`src/rtl/ncl_pkg.sv`:
```
// ----------------------------------------------------------------------------
// ncl_pkg
// Shared definitions for the dual-rail (NCL-style) ULA datapath stages.
//   - opcode constants of the ALU stage
//   - rail pair codes (NULL / logical 0 / logical 1 / illegal)
//   - stage state encoding
//   - vector encode/decode helpers between binary words and rail vectors.
//     They work on a fixed maximum width; callers zero-extend their operands
//     and keep only the low slice of the result.
// Rail packing: pair i occupies [2i+1:2i], [2i+1] = true rail, [2i] = false rail.
// ----------------------------------------------------------------------------
package ncl_pkg;

   localparam int DR_MAX_W = 64;

   localparam logic [1:0] OP_ADD = 2'd0;
   localparam logic [1:0] OP_SUB = 2'd1;
   localparam logic [1:0] OP_AND = 2'd2;
   localparam logic [1:0] OP_OR  = 2'd3;

   localparam logic [1:0] DR_NULL = 2'b00;
   localparam logic [1:0] DR_0    = 2'b01;
   localparam logic [1:0] DR_1    = 2'b10;
   localparam logic [1:0] DR_ILL  = 2'b11;

   typedef enum logic {
      ST_EMPTY = 1'b0,
      ST_FULL  = 1'b1
   } state_t;

   typedef logic [DR_MAX_W-1:0]   dr_word_t;
   typedef logic [2*DR_MAX_W-1:0] dr_rails_t;

   // Binary word -> rail vector (every pair becomes DR_0 or DR_1).
   function automatic dr_rails_t dr_encode(input dr_word_t v);
      dr_rails_t r;
      r = '0;
      for (int i = 0; i < DR_MAX_W; i++) begin
         r[2*i +: 2] = v[i] ? DR_1 : DR_0;
      end
      return r;
   endfunction

   // Rail vector -> binary word. Only meaningful on a complete DATA
   // wavefront, where the true rail alone carries the bit value.
   function automatic dr_word_t dr_decode(input dr_rails_t r);
      dr_word_t v;
      v = '0;
      for (int i = 0; i < DR_MAX_W; i++) begin
         v[i] = r[2*i+1];
      end
      return v;
   endfunction

endpackage

```
`src/rtl/ncl_compl_det.sv`:
```
// ----------------------------------------------------------------------------
// ncl_compl_det
// Completion detector over N dual-rail pairs.
// Ports:
//   rails    in  2*N  dual-rail vector, pair i = rails[2i+1:2i]
//   all_data out 1    every pair holds a logical 0 or 1
//   all_null out 1    every pair is NULL (00)
//   illegal  out 1    at least one pair is 11
// ----------------------------------------------------------------------------
module ncl_compl_det
   import ncl_pkg::*;
#(
   parameter int N = 1
) (
   input  logic [2*N-1:0] rails,
   output logic           all_data,
   output logic           all_null,
   output logic           illegal
);

   always_comb begin
      all_data = 1'b1;
      all_null = 1'b1;
      illegal  = 1'b0;
      for (int i = 0; i < N; i++) begin
         if ((rails[2*i +: 2] != DR_0) && (rails[2*i +: 2] != DR_1)) begin
            all_data = 1'b0;
         end
         if (rails[2*i +: 2] != DR_NULL) begin
            all_null = 1'b0;
         end
         if (rails[2*i +: 2] == DR_ILL) begin
            illegal = 1'b1;
         end
      end
   end

endmodule

```
`src/rtl/ncl_alu_stage.sv`:
```
// ----------------------------------------------------------------------------
// ncl_alu_stage
// Clocked dual-rail ALU pipeline stage with a four-phase DATA/NULL handshake.
// A complete DATA wavefront on {opr, b, a} is latched (result + flags) when the
// consumer requests DATA; the stage returns to NULL once inputs are NULL and
// the consumer requests NULL. Illegal rail codes are flagged (sticky) and
// block any transition while present.
// Ports:
//   clk     in  1        stage clock
//   rst     in  1        asynchronous active-high reset
//   a, b    in  2*WIDTH  dual-rail operands
//   opr     in  4        dual-rail opcode (ADD/SUB/AND/OR)
//   ack_in  in  1        from consumer: 0 = request DATA, 1 = request NULL
//   ack_out out 1        to producer: 1 = stage holds DATA
//   soma    out 2*WIDTH  dual-rail result
//   zero    out 2        dual-rail flag result == 0
//   neg     out 2        dual-rail flag result MSB
//   of      out 2        dual-rail flag signed overflow (ADD/SUB only)
//   err     out 1        sticky illegal-code indicator
//   tok_cnt out CNT_W    number of DATA wavefronts latched (wraps)
// ----------------------------------------------------------------------------
module ncl_alu_stage
   import ncl_pkg::*;
#(
   parameter int WIDTH = 8,
   parameter int CNT_W = 8
) (
   input  logic               clk,
   input  logic               rst,
   input  logic [2*WIDTH-1:0] a,
   input  logic [2*WIDTH-1:0] b,
   input  logic [3:0]         opr,
   input  logic               ack_in,
   output logic               ack_out,
   output logic [2*WIDTH-1:0] soma,
   output logic [1:0]         zero,
   output logic [1:0]         neg,
   output logic [1:0]         of,
   output logic               err,
   output logic [CNT_W-1:0]   tok_cnt
);

   localparam int NPAIRS = 2 * WIDTH + 2;

   function automatic logic add_ovf(input logic signed [WIDTH-1:0] x,
                                    input logic signed [WIDTH-1:0] y,
                                    input logic signed [WIDTH-1:0] s);
      return (x[WIDTH-1] == y[WIDTH-1]) && (s[WIDTH-1] != x[WIDTH-1]);
   endfunction

   function automatic logic sub_ovf(input logic signed [WIDTH-1:0] x,
                                    input logic signed [WIDTH-1:0] y,
                                    input logic signed [WIDTH-1:0] s);
      return (x[WIDTH-1] != y[WIDTH-1]) && (s[WIDTH-1] != x[WIDTH-1]);
   endfunction

   function automatic logic [1:0] flag_enc(input logic f);
      return f ? DR_1 : DR_0;
   endfunction

   logic all_data;
   logic all_null;
   logic illegal;

   ncl_compl_det #(
      .N (NPAIRS)
   ) u_det (
      .rails    ({opr, b, a}),
      .all_data (all_data),
      .all_null (all_null),
      .illegal  (illegal)
   );

   // ---- stage p0: combinational ALU on the decoded wavefront ----
   dr_rails_t                 a_ext_p0;
   dr_rails_t                 b_ext_p0;
   dr_word_t                  a_w_p0;
   dr_word_t                  b_w_p0;
   dr_word_t                  res_w_p0;
   dr_rails_t                 res_rails_p0;
   logic signed [WIDTH-1:0]   a_p0;
   logic signed [WIDTH-1:0]   b_p0;
   logic signed [WIDTH-1:0]   res_p0;
   logic [1:0]                op_p0;
   logic                      of_p0;
   logic [2*WIDTH-1:0]        soma_p0;
   logic [1:0]                zero_p0;
   logic [1:0]                neg_p0;
   logic [1:0]                of_enc_p0;

   always_comb begin
      a_ext_p0 = '0;
      b_ext_p0 = '0;
      a_ext_p0[2*WIDTH-1:0] = a;
      b_ext_p0[2*WIDTH-1:0] = b;
      a_w_p0 = dr_decode(a_ext_p0);
      b_w_p0 = dr_decode(b_ext_p0);
      a_p0   = signed'(a_w_p0[WIDTH-1:0]);
      b_p0   = signed'(b_w_p0[WIDTH-1:0]);
      // Opcode bit k is carried by pair k; its true rail is the bit value.
      op_p0  = {opr[3], opr[1]};

      res_p0 = '0;
      of_p0  = 1'b0;
      case (op_p0)
         OP_ADD: begin
            res_p0 = a_p0 + b_p0;
            of_p0  = add_ovf(a_p0, b_p0, res_p0);
         end
         OP_SUB: begin
            res_p0 = a_p0 - b_p0;
            of_p0  = sub_ovf(a_p0, b_p0, res_p0);
         end
         OP_AND:  res_p0 = a_p0 & b_p0;
         default: res_p0 = a_p0 | b_p0;
      endcase

      res_w_p0 = '0;
      res_w_p0[WIDTH-1:0] = res_p0;
      res_rails_p0 = dr_encode(res_w_p0);
      soma_p0   = res_rails_p0[2*WIDTH-1:0];
      zero_p0   = flag_enc(res_p0 == '0);
      neg_p0    = flag_enc(res_p0[WIDTH-1]);
      of_enc_p0 = flag_enc(of_p0);
   end

   generate
      if (WIDTH < DR_MAX_W) begin : g_unused
         logic unused_hi;
         assign unused_hi = ^{a_w_p0[DR_MAX_W-1:WIDTH], b_w_p0[DR_MAX_W-1:WIDTH],
                              res_rails_p0[2*DR_MAX_W-1:2*WIDTH]};
      end
   endgenerate

   // ---- handshake FSM: next state and next register contents ----
   state_t             state_q;
   state_t             state_d;
   logic [2*WIDTH-1:0] soma_d;
   logic [1:0]         zero_d;
   logic [1:0]         neg_d;
   logic [1:0]         of_d;
   logic               err_d;
   logic [CNT_W-1:0]   tok_cnt_d;

   always_comb begin
      state_d   = state_q;
      soma_d    = soma;
      zero_d    = zero;
      neg_d     = neg;
      of_d      = of;
      tok_cnt_d = tok_cnt;
      err_d     = err | illegal;
      // An illegal pair freezes the stage for that edge.
      if (!illegal) begin
         case (state_q)
            ST_EMPTY: begin
               if (all_data && !ack_in) begin
                  state_d   = ST_FULL;
                  soma_d    = soma_p0;
                  zero_d    = zero_p0;
                  neg_d     = neg_p0;
                  of_d      = of_enc_p0;
                  tok_cnt_d = tok_cnt + CNT_W'(1);
               end
            end
            default: begin
               if (all_null && ack_in) begin
                  state_d = ST_EMPTY;
                  soma_d  = '0;
                  zero_d  = DR_NULL;
                  neg_d   = DR_NULL;
                  of_d    = DR_NULL;
               end
            end
         endcase
      end
   end

   // ---- stage p1: registered wavefront and control ----
   always_ff @(posedge clk or posedge rst) begin
      if (rst) begin
         state_q <= ST_EMPTY;
         soma    <= '0;
         zero    <= DR_NULL;
         neg     <= DR_NULL;
         of      <= DR_NULL;
         err     <= 1'b0;
         tok_cnt <= '0;
      end else begin
         state_q <= state_d;
         soma    <= soma_d;
         zero    <= zero_d;
         neg     <= neg_d;
         of      <= of_d;
         err     <= err_d;
         tok_cnt <= tok_cnt_d;
      end
   end

   assign ack_out = (state_q == ST_FULL);

endmodule

```
`config.mk`:
```
export PLATFORM = ihp-sg13g2
export DESIGN_NAME = ncl_alu_stage
export DESIGN_NICKNAME = d
export VERILOG_FILES = /design/src/rtl/ncl_pkg.sv /design/src/rtl/ncl_compl_det.sv /design/src/rtl/ncl_alu_stage.sv
export SDC_FILE = /design/constraint.sdc
export NUM_CORES = 1
export LEC_CHECK = 0
export BUFFER_PORTS_ARGS = -buffer_cell sg13g2_buf_2
export CELL_PAD_IN_SITES_DETAIL_PLACEMENT = 0
export CELL_PAD_IN_SITES_GLOBAL_PLACEMENT = 2
export CORE_MARGIN = 25
export CORE_UTILIZATION = 30
export DETAILED_ROUTE_END_ITERATION = 16
export HOLD_SLACK_MARGIN = 0.1
export PLACE_DENSITY_LB_ADDON = 0.1
export SYNTH_ARGS = -nofsm -noshare
export SYNTH_HDL_FRONTEND = slang
export SYNTH_SLANG_ARGS = --single-unit
```
`constraint.sdc`:
```
create_clock -name clk -period 1.3 [get_ports clk]
set_input_delay 0 -clock clk [delete_from_list [all_inputs] [get_ports clk]]
set_output_delay 0 -clock clk [all_outputs]
set_load 0.01 [all_outputs]
```
==> results_dict.tcl, run 1 <==
set metrics [dict create \
    p_comb_share_pct 22.8 \
    area_delta_synth_final_pct 48.26 \
    wl_mm 13.78 \
    cts_buffer_depth 2 \
    reg2reg_depth 10 \
    clk_latency_ns 0.22 \
    reg2reg_from "ack_out$_DFFE_PP0N_" \
    clockPowerShare_pct 22.9 \
    die_height_um 173.0 \
    grt_pass1_vias 3361 \
    drv_fanout 0 \
    final_cell_mix "buf_1 (151), buf_2 (84), nor2_1 (40), o21ai_1 (38), nand2_1 (33)" \
    slew-limit-headroom_pct 91.00 \
    worstPathMaxFanout 3 \
    drt-pass1-iter-count 4 \
    die_area_mm2 0.02992 \
    vias 3184 \
    clock-sinks 30 \
    antenna_left 0 \
    numCtsBuffers 9 \
    gr-usage-all-layers_pct 6.150 \
    violations "negative setup slack" \
    tap_cells 0 \
    routabilityCongestion 0.5198 \
    num_io_pins 71 \
    nets 622 \
    fin_crit_ns 1.368 \
    min_path_type "in -> async" \
    setup_viol 3 \
    leakage_nw 525.4 \
    final_common_cell "buf_1" \
    max_cap_viol_count 0 \
    ir_drop_mv 8.128 \
    rsz0062_at_grt "yes" \
    fin_setup_tns_ns -0.1378 \
    ys_seq_area_share_pct 32.39 \
    p_int_w 0.001783 \
    diodes 0 \
    r2r_slack_ns -0.07 \
    reg2reg_to "tok_cnt[6]$_DFFE_PP0P_" \
    cp-start-kind "flop" \
    wl_metal3_mm 6.281 \
    wl_per_cell_um 23.44 \
    antenna_found_initial 0 \
    drc 0 \
    clk_pin_slew_ns 0.04 \
    status "finished, violations left" \
    grt_first_pass_wirelength_mm 21.57 \
    netSwitchingFraction_pct 21.72 \
    synth-seq-cells 30 \
    finalMaxSlewViolations 0 \
    power_frac_seq_pct 54.3 \
    cts_tree "built" \
    fin_cells 588 \
    cp_data_required_time_ns 1.40 \
    place_worst_setup_slack_ns -0.2812 \
    drt-metal2-wl_mm 7.295 \
    avgSynthCellArea_um2 13.00 \
    worstSetupPathType "reg -> reg" \
    worst_slack_ns -0.06814 \
    netlist_instances 349 \
    synth_area_mm2 0.004538 \
    max_freq_ghz 0.7309 \
    cts_root_buf "buf_4" \
    cts_max_level 3 \
    drt-initial-drc-count 134 \
    vias_per_cell 5.415 \
    arrival_ns 1.47 \
    post-route-period-util_pct 105.2 \
    clock_skew_ns 0.004918 \
    dpl.hpwl_mm 11.87 \
    fin_hold_ws_ns 0.1046 \
    ys_warn_count 1 \
    chipWidth_um 173.0 \
    hold_viol_final 0 \
    tightest_slew_ns 0.2258 \
    core_area_mm2 0.01481 \
    fin_util_pct 45.44 \
    synthDistinctLibCells 30 \
    start_util_pct 30.65 \
    fp-row-count 32 \
    metal4_length_um 206 \
    p_switching_w 0.0004947 \
    syn_nets 388 \
    grt_start_max_net_pins 9 \
    placed_cells 557 \
    setup.worst_path.start "ack_out$_DFFE_PP0N_" \
    io_buffer_count 70 \
    power_density_mw_per_mm2 338.6 \
    endpoint_kind "flop" \
    cts_hold_buf 0 \
    grt_overflow 0 \
    drive_above_1_share_pct 21.77 \
]
-- logic make-up after synthesis --
logic type | after synthesis | share of synthesized area, %
simple gates | 173 | 34.35
compound gates | 87 | 20.14
buf+inv | 44 | 8.238
flops | 30 | 32.39
xor+xnor | 14 | 4.479
mux | 1 | 0.3999
-- synthesized netlist by cell type --
| library cell | number | area (um^2) |
|---|---|---|
| mux2_1 | 1 | 18.14 |
| a21oi_1 | 12 | 108.9 |
| nor2_2 | 2 | 21.77 |
| buf_1 | 10 | 72.58 |
| and2_1 | 7 | 63.50 |
| buf_4 | 6 | 87.09 |
| buf_2 | 2 | 18.14 |
| a221oi_1 | 9 | 130.6 |
| o21ai_1 | 38 | 344.7 |
| xor2_1 | 6 | 87.09 |
| nand4_1 | 10 | 108.9 |
| buf_8 | 3 | 70.76 |
| nand2b_2 | 1 | 14.52 |
| or4_1 | 4 | 58.06 |
| xnor2_1 | 8 | 116.1 |
| nor3_1 | 11 | 99.79 |
| nand2_1 | 36 | 261.3 |
| a21o_1 | 14 | 177.8 |
| nor2_1 | 43 | 312.1 |
| nand2b_1 | 4 | 36.29 |
| and4_1 | 4 | 58.06 |
| inv_1 | 23 | 125.2 |
| nor4_2 | 1 | 21.77 |
| nand3_1 | 10 | 90.72 |
| nor2b_1 | 10 | 90.72 |
| or3_1 | 6 | 76.20 |
| dfrbpq_1 | 30 | 1470 |
| or2_1 | 9 | 81.65 |
| a22oi_1 | 14 | 151.9 |
| nor4_1 | 15 | 163.3 |
-- routing by layer --
| layer | vias to the layer above | global-route usage, % | share of wire, % |
|---|---|---|---|
| Metal5 | - | 0 | 0 |
| Metal4 | 0 | 0 | 1.5 |
| Metal3 | 32 | 10.03 | 46 |
| Metal1 | 1737 | - | - |
| Metal2 | 1415 | 15.11 | 53 |
-- critical path, stage by stage, from the launching register on --
cell and delay, ns:
dfrbpq_2 0.20, nor2_2 0.06, nor2b_1 0.10, nand3_1 0.10, or4_1 0.22, nor2_2 0.08, nand4_1 0.15, nor2_2 0.10
buf_1 0.09, nand2_2 0.05, xnor2_1 0.09
-- worst max-delay path by stage --
| stage | cells past startpoint | end | slack [ns] |
|---|---|---|---|
| after floorplan | 11 | tok_cnt[7]$_DFFE_PP0P_ | -0.07 |
| after global placement | 11 | tok_cnt[7]$_DFFE_PP0P_ | -0.25 |
| after detailed placement | 11 | tok_cnt[7]$_DFFE_PP0P_ | -0.28 |
| after CTS | 10 | tok_cnt[6]$_DFFE_PP0P_ | -0.06 |
| after global routing | 9 | tok_cnt[7]$_DFFE_PP0P_ | -0.18 |
| final | 10 | tok_cnt[6]$_DFFE_PP0P_ | -0.07 |
-- what timing repair did --
item,in CTS,in global routing
resized for setup,12,27
setup buffers,7,11
pin swaps,14,25
setup endpoints to repair,15,24
-- through the flow --
step	total power, W	instance area (um^2)
floorplan	0.001503	4576
global placement	0.001717	6156
detailed placement	0.001720	6156
CTS	0.002258	6456
global route	0.002396	6728
finish	0.002278	6728
-- layout make-up --
cell class,instances,area [um^2]
fill,992,8078
multi-input combinational,275,2794
timing repair buffer,244,2159
sequential,30,1471
clock buffer,14,166.9
inverter,23,125.2
clock inverter,2,10.89
-- registers in the layout (all words and copies together), names as in the netlist --
register	count
soma	16
tok_cnt	8
of	2
zero	2
ack_out	1
err	1
-- power by group through the flow --
| stage | Sequential [W] | Combinational (W) | Clock [W] |
|---|---|---|---|
| after floorplan | 0.00125 | 0.000252 | 0 |
| after global placement | 0.00125 | 0.000466 | 0 |
| after detailed placement | 0.00125 | 0.000468 | 0 |
| after CTS | 0.00124 | 0.000485 | 0.000537 |
| after global routing | 0.00124 | 0.000579 | 0.000581 |
| final | 0.00124 | 0.000519 | 0.000522 |
Power figures use the tool's default switching activity.
==> run 2, diff against run 1 <==
--- a/config.mk
+++ b/config.mk
@@ -5,14 +5,15 @@
 export SDC_FILE = /design/constraint.sdc
 export NUM_CORES = 1
 export LEC_CHECK = 0
-export BUFFER_PORTS_ARGS = -buffer_cell sg13g2_buf_2
 export CELL_PAD_IN_SITES_DETAIL_PLACEMENT = 0
 export CELL_PAD_IN_SITES_GLOBAL_PLACEMENT = 2
 export CORE_MARGIN = 25
-export CORE_UTILIZATION = 30
+export CORE_UTILIZATION = 35
 export DETAILED_ROUTE_END_ITERATION = 16
+export DONT_BUFFER_PORTS = 1
 export HOLD_SLACK_MARGIN = 0.1
 export PLACE_DENSITY_LB_ADDON = 0.1
+export RECOVER_POWER = 25
 export SYNTH_ARGS = -nofsm -noshare
 export SYNTH_HDL_FRONTEND = slang
 export SYNTH_SLANG_ARGS = --single-unit
==> constraint.sdc (replaced) <==
create_clock -name clk -period 1.1 [get_ports clk]
set_input_delay 0 -clock clk [delete_from_list [all_inputs] [get_ports clk]]
set_output_delay 0 -clock clk [all_outputs]
set_load 0.01 [all_outputs]
==> run 2 against run 1 <==
- the run still ends with negative setup slack unresolved
- sequential power grew 18%
- clock power grew 22%
- worst setup slack lost 0.20 ns
- routed wire length fell by 1.6%
- global-route usage increased by 0.69 points
- critical path type unchanged
==> results_dict.tcl, run 2 (same netlist as run 1, synthesis figures left out) <==
set metrics [dict create \
    status "finished, violations left" \
    violations "negative setup slack" \
    worstPathMaxFanout 3 \
    grt_start_max_net_pins 21 \
    reg2reg_from "ack_out$_DFFE_PP0N_" \
    drt-pass1-iter-count 4 \
    setup.worst_path.start "ack_out$_DFFE_PP0N_" \
    power_density_mw_per_mm2 447.6 \
    diodes 0 \
    antenna_found_initial 0 \
    wl_metal3_mm 6.175 \
    reg_top3 "soma: 16 flops, tok_cnt: 8 flops" \
    grt_pass1_vias 2897 \
    drt-metal2-wl_mm 6.819 \
    min_to "of[1]$_DFFE_PP0P_" \
    worstSetupPathType "reg -> reg" \
    grt_first_pass_wirelength_mm 20.41 \
    crit_family "simple AND/OR/NAND/NOR gates" \
    wl_per_cell_um 29.15 \
    drc 0 \
    vias_per_cell 6.209 \
    cpMostUsedCell "nor2_2" \
    cp-start-kind "flop" \
    io_buffer_count 0 \
    metal4_length_um 561 \
    chipWidth_um 163.9 \
    clk_latency_ns 0.22 \
    hold_depth 4 \
    numCtsBuffers 9 \
    nets 499 \
    max_freq_ghz 0.7325 \
    largest_register_ffs 16 \
    regMostFlops "soma" \
    place_worst_setup_slack_ns -0.3310 \
    arrival_ns 1.46 \
    fin_hold_ws_ns 0.1032 \
    num_io_pins 71 \
    hold_viol_final 0 \
    wl_mm 13.56 \
    final_cell_mix "buf_1 (99), nor2_1 (41), o21ai_1 (38), dfrbpq_1 (29), nand2_1 (28)" \
    min_path_type "in -> reg" \
    critPathBufInv 0 \
    total_power_w 0.002536 \
    slowest_stage "or4_1" \
    routabilityCongestion 0.5284 \
    rsz0062_at_grt "yes" \
    hold_start "opr[1]" \
    fin_util_pct 45.63 \
    fp-row-count 29 \
    drive_above_1_share_pct 11.40 \
    drv_fanout 0 \
    cts_root_buf "buf_4" \
    slew-limit-headroom_pct 91.06 \
    clk_pin_slew_ns 0.04 \
    antenna_left 0 \
    post-route-period-util_pct 124.1 \
    endpoint_kind "flop" \
    grt_overflow 0 \
    drt-initial-drc-count 211 \
    cts_buffer_depth 2 \
    max_cap_viol_count 0 \
    gr-usage-all-layers_pct 6.842 \
    path_cells "nor2_2 > nor2b_1 > nand3_1 > or4_1 > nor2_2 > nand4_1 > nor2_2 > nand3_1 > xnor2_1" \
    dpl.hpwl_mm 10.82 \
    max_stage_delay_ns 0.21 \
    clock-sinks 30 \
    vias 2887 \
    reg2reg_to "tok_cnt[7]$_DFFE_PP0P_" \
    ir_drop_mv 5.627 \
    r2r_slack_ns -0.27 \
    worst_slack_ns -0.2652 \
    setup_viol 26 \
    start_util_pct 36.54 \
    leakage_nw 438.1 \
    finalMaxSlewViolations 0 \
    tightest_slew_ns 0.2240 \
    fin_crit_ns 1.365 \
    core_area_mm2 0.01242 \
    cts_max_level 3 \
    fin_cells 465 \
    worst-path-stages 9 \
    cts_tree "built" \
    die_height_um 163.9 \
    clock_skew_ns 0.005082 \
    final_common_cell "buf_1" \
    die_area_mm2 0.02685 \
    area_delta_synth_final_pct 24.87 \
    tap_cells 0 \
    placed_cells 429 \
    cp_data_required_time_ns 1.20 \
    reg2reg_depth 9 \
]
==> run 2: changes by cell type in the layout (fill, tap and decap cells not counted), sizes merged <==
| cell | delta |
|---|---|
| buf | -129 |
| dlygate4sd3 | +6 |
==> run 2: worst min-delay path: cells and delay by family <==
family	cells	cell delay [ns]
AO/OA/AOI/OAI	2	0.14
AND/OR/NAND/NOR	2	0.14
==> run 2: cell type report <==
class	instances	area (um^2)
clock buffers	14	166.9
clock inverters	2	10.89
fillers	819	6751
inverters	23	127.0
multi-input cells	275	2778
flip-flops and latches	30	1471
repair buffers	121	1112
==> run 2: worst max path at each step <==
stage                        endpoint  slack (ns)
3_3_place_gp      soma[8]$_DFFE_PP0P_       -0.31
6_report       tok_cnt[7]$_DFFE_PP0P_       -0.27
5_1_grt        tok_cnt[7]$_DFFE_PP0P_       -0.38
3_5_place_dp      zero[1]$_DFFE_PP0P_       -0.33
4_1_cts        tok_cnt[7]$_DFFE_PP0P_       -0.26
2_1_floorplan  tok_cnt[7]$_DFFE_PP0P_       -0.27
==> run 2: where the power goes <==
group	switching [W]	total (W)	internal [W]
clock	0.000283	0.000638	0.000355
sequential	0.00000000406	0.00146	0.00146
combinational	0.000231	0.000437	0.000206
==> run 2: stage by stage <==
| stage | TNS (ns) | cell area (um^2) |
|---|---|---|
| floorplan | -2.001 | 4580 |
| global placement | -5.586 | 5080 |
| detailed placement | -5.936 | 5080 |
| CTS | -2.992 | 5574 |
| global route | -5.173 | 5666 |
| finish | -2.675 | 5666 |
==> run 2: layer usage <==
metal	global-route usage, %	vias to the layer above	share of wire [%]
Metal1	-	1484	-
Metal3	11.15	91	46
Metal4	0	0	4.1
Metal5	0	-	0
Metal2	16.84	1312	50
==> run 2: what timing repair did <==
| item | in CTS | in global routing |
|---|---|---|
| hold buffers | 6 | 0 |
| setup buffers | 17 | 23 |
| gates resized for setup | 25 | 12 |
| setup endpoints to repair | 27 | 28 |
| pin swaps | 13 | 14 |
| hold endpoints to repair | 7 | 0 |
==> run 3, diff against run 2 <==
--- a/config.mk
+++ b/config.mk
@@ -9,6 +9,7 @@
 export CELL_PAD_IN_SITES_GLOBAL_PLACEMENT = 2
 export CORE_MARGIN = 25
 export CORE_UTILIZATION = 35
+export CTS_BUF_LIST = sg13g2_buf_8
 export DETAILED_ROUTE_END_ITERATION = 16
 export DONT_BUFFER_PORTS = 1
 export HOLD_SLACK_MARGIN = 0.1
@@ -17,3 +18,4 @@
 export SYNTH_ARGS = -nofsm -noshare
 export SYNTH_HDL_FRONTEND = slang
 export SYNTH_SLANG_ARGS = --single-unit
+export TNS_END_PERCENT = 50
==> run 3 against run 2 <==
- die area stayed put
- sequential share of layout area is 0.43 points higher
- power rose by 11%
- sequential power about the same
- critical path depth increased by 1
- the flow still finishes with violations (negative setup slack)
- clock skew decreased by 0.0025 ns
- routed wire length decreased by 2.5%
- final area fell by 1.6%
- highest routed layer unchanged
- global-route usage down 0.10 points
- first-iteration DRC count shrank 17%
- sequential cell count stayed put
- register-to-register slack gained 0.10 ns
==> results_dict.tcl, run 3 (same netlist as run 1, synthesis figures left out) <==
set metrics [dict create \
    status "finished, violations left" \
    violations "negative setup slack" \
    cts_root_buf "buf_8" \
    slowest_stage "a221oi_1" \
    reg2reg_from "ack_out$_DFFE_PP0N_" \
    fin_cells 451 \
    num_io_pins 71 \
    start_util_pct 36.54 \
    drt-initial-drc-count 175 \
    numCtsBuffers 9 \
    post-route-period-util_pct 114.7 \
    chipWidth_um 163.9 \
    die_height_um 163.9 \
    drt-pass1-iter-count 4 \
    max_stage_delay_ns 0.19 \
    grt_pass1_vias 2825 \
    fin_hold_ws_ns 0.1105 \
    wl_mm 13.22 \
    drive_above_1_share_pct 9.978 \
    power_density_mw_per_mm2 506.6 \
    worst_slack_ns -0.1617 \
    final_common_cell "buf_1" \
    p_switching_w 0.0005477 \
    vias 2807 \
    hold_start "b[1]" \
    min_to "soma[0]$_DFFE_PP0P_" \
    clk_latency_ns 0.17 \
    fp-row-count 29 \
    tap_cells 0 \
    wl_per_cell_um 29.32 \
    gr-usage-all-layers_pct 6.742 \
    min_path_type "in -> reg" \
    drt-metal2-wl_mm 6.811 \
    metal4_length_um 294 \
    cts_tree "built" \
    r2r_slack_ns -0.16 \
    cp_data_required_time_ns 1.15 \
    largest_register_ffs 16 \
    hold_depth 4 \
    io_buffer_count 0 \
    endpoint_kind "flop" \
    path_cells "nand2b_2 > a221oi_1 > or4_1 > a221oi_1 > buf_1 > nor4_2 > or2_1 > a221oi_1 > or3_1 > a21o_1" \
    top_layer "Metal4" \
    clock_skew_ns 0.002629 \
    final_cell_mix "buf_1 (89), nor2_1 (42), o21ai_1 (38), inv_1 (30), nand2_1 (30)" \
    hold_viol_final 0 \
    grt_first_pass_wirelength_mm 19.93 \
    antenna_found_initial 0 \
    finalMaxSlewViolations 0 \
    p_comb_share_pct 14.7 \
    max_freq_ghz 0.7926 \
    drc 0 \
    core_area_mm2 0.01242 \
    placed_cells 425 \
    clk_pin_slew_ns 0.03 \
    power_frac_seq_pct 51.9 \
    die_area_mm2 0.02685 \
    dpl.hpwl_mm 10.87 \
    regMostFlops "soma" \
    fin_crit_ns 1.262 \
    clockPowerShare_pct 33.4 \
    place_worst_setup_slack_ns -0.3369 \
    cp-start-kind "primary input" \
    vias_per_cell 6.224 \
    worstSetupPathType "in -> reg" \
    area_delta_synth_final_pct 22.83 \
    drv_fanout 0 \
    fin_setup_tns_ns -1.468 \
    cpMostUsedCell "a221oi_1" \
    setup_viol 19 \
    diodes 0 \
    reg2reg_to "tok_cnt[7]$_DFFE_PP0P_" \
    p_int_w 0.002276 \
    nets 485 \
    slew-limit-headroom_pct 89.89 \
    reg_top3 "soma: 16 flops, tok_cnt: 8 flops" \
    netSwitchingFraction_pct 19.39 \
    arrival_ns 1.31 \
    tightest_slew_ns 0.2536 \
    wl_metal3_mm 6.118 \
    rsz0062_at_grt "yes" \
    routabilityCongestion 0.5325 \
    total_power_w 0.002824 \
    cts_buffer_depth 2 \
    grt_overflow 0 \
    ir_drop_mv 7.689 \
    critPathBufInv 1 \
    antenna_left 0 \
    reg2reg_depth 9 \
    worstPathMaxFanout 8 \
    leakage_nw 446.4 \
    grt_start_max_net_pins 22 \
    max_cap_viol_count 0 \
    cts_max_level 3 \
    crit_family "simple AND/OR/NAND/NOR gates" \
    clock-sinks 30 \
]
## run 3: cell types whose count changed in the layout (fill, tap and decap cells not counted), moves of 2 or more
cell           previous run  this run
buf_1                    99        89
buf_2                    10         7
buf_4                    11         0
buf_8                     9        17
dlygate4sd3_1             6         3
inv_1                    24        30
nand2_1                  28        30
nand2_2                   8         6
## run 3: worst max path at each step
stage	endpoint	start	slack [ns]	depth (start not counted)
floorplan	tok_cnt[7]$_DFFE_PP0P_	a[11]	-0.27	11
global route	tok_cnt[5]$_DFFE_PP0P_	ack_out$_DFFE_PP0N_	-0.28	9
finish	of[0]$_DFFE_PP0P_	a[1]	-0.16	10
global placement	zero[1]$_DFFE_PP0P_	a[1]	-0.29	10
CTS	tok_cnt[5]$_DFFE_PP0P_	ack_out$_DFFE_PP0N_	-0.18	9
detailed placement	zero[1]$_DFFE_PP0P_	a[1]	-0.34	10
## run 3: routing by layer
| metal | vias up | GRT usage, % |
|---|---|---|
| Metal1 | 1457 | - |
| Metal3 | 71 | 11.09 |
| Metal5 | - | 0 |
| Metal4 | 0 | 0.05112 |
| Metal2 | 1279 | 16.39 |
## run 3: what timing repair did
action | 4_1_cts | 5_1_grt
setup buffers | 5 | 4
resized for setup | 23 | 6
hold buffers | 3 | 0
endpoints found under the hold margin | 6 | 0
pin swaps | 9 | 14
endpoints found under the setup margin | 28 | 29
## run 3: cell type report
class | count | area [um^2]
multi-input combinational | 275 | 2780
sequential | 30 | 1471
timing repair buffer | 107 | 947.1
inverter | 23 | 125.2
clock buffer | 9 | 212.3
fill | 808 | 6844
clock inverter | 7 | 38.10
## run 3: worst register-to-register path: stages (launching register included)
cell and delay [ns]:
dfrbpq_2 0.19, nor2_2 0.05, nor2b_1 0.10, nand3_1 0.09, or4_1 0.21, nor2_2 0.07, nand4_1 0.14, nor2_2 0.10
nand3_1 0.09, xnor2_1 0.10
## run 3: metrics by stage
step           area [um^2]  util, %
2_1_floorplan         4576        -
3_3_place_gp          5055    40.71
3_5_place_dp          5055    40.71
4_1_cts               5518    44.43
5_1_grt               5574    44.89
6_report              5574    44.89
## run 3: power groups by stage
stage | Combinational [W] | Clock (W) | Sequential [W]
2_1_floorplan | 0.000297 | 0 | 0.00148
3_5_place_dp | 0.000389 | 0 | 0.00148
3_3_place_gp | 0.000390 | 0 | 0.00148
6_report | 0.000414 | 0.000943 | 0.00147
4_1_cts | 0.000403 | 0.000961 | 0.00147
5_1_grt | 0.000461 | 0.00101 | 0.00147
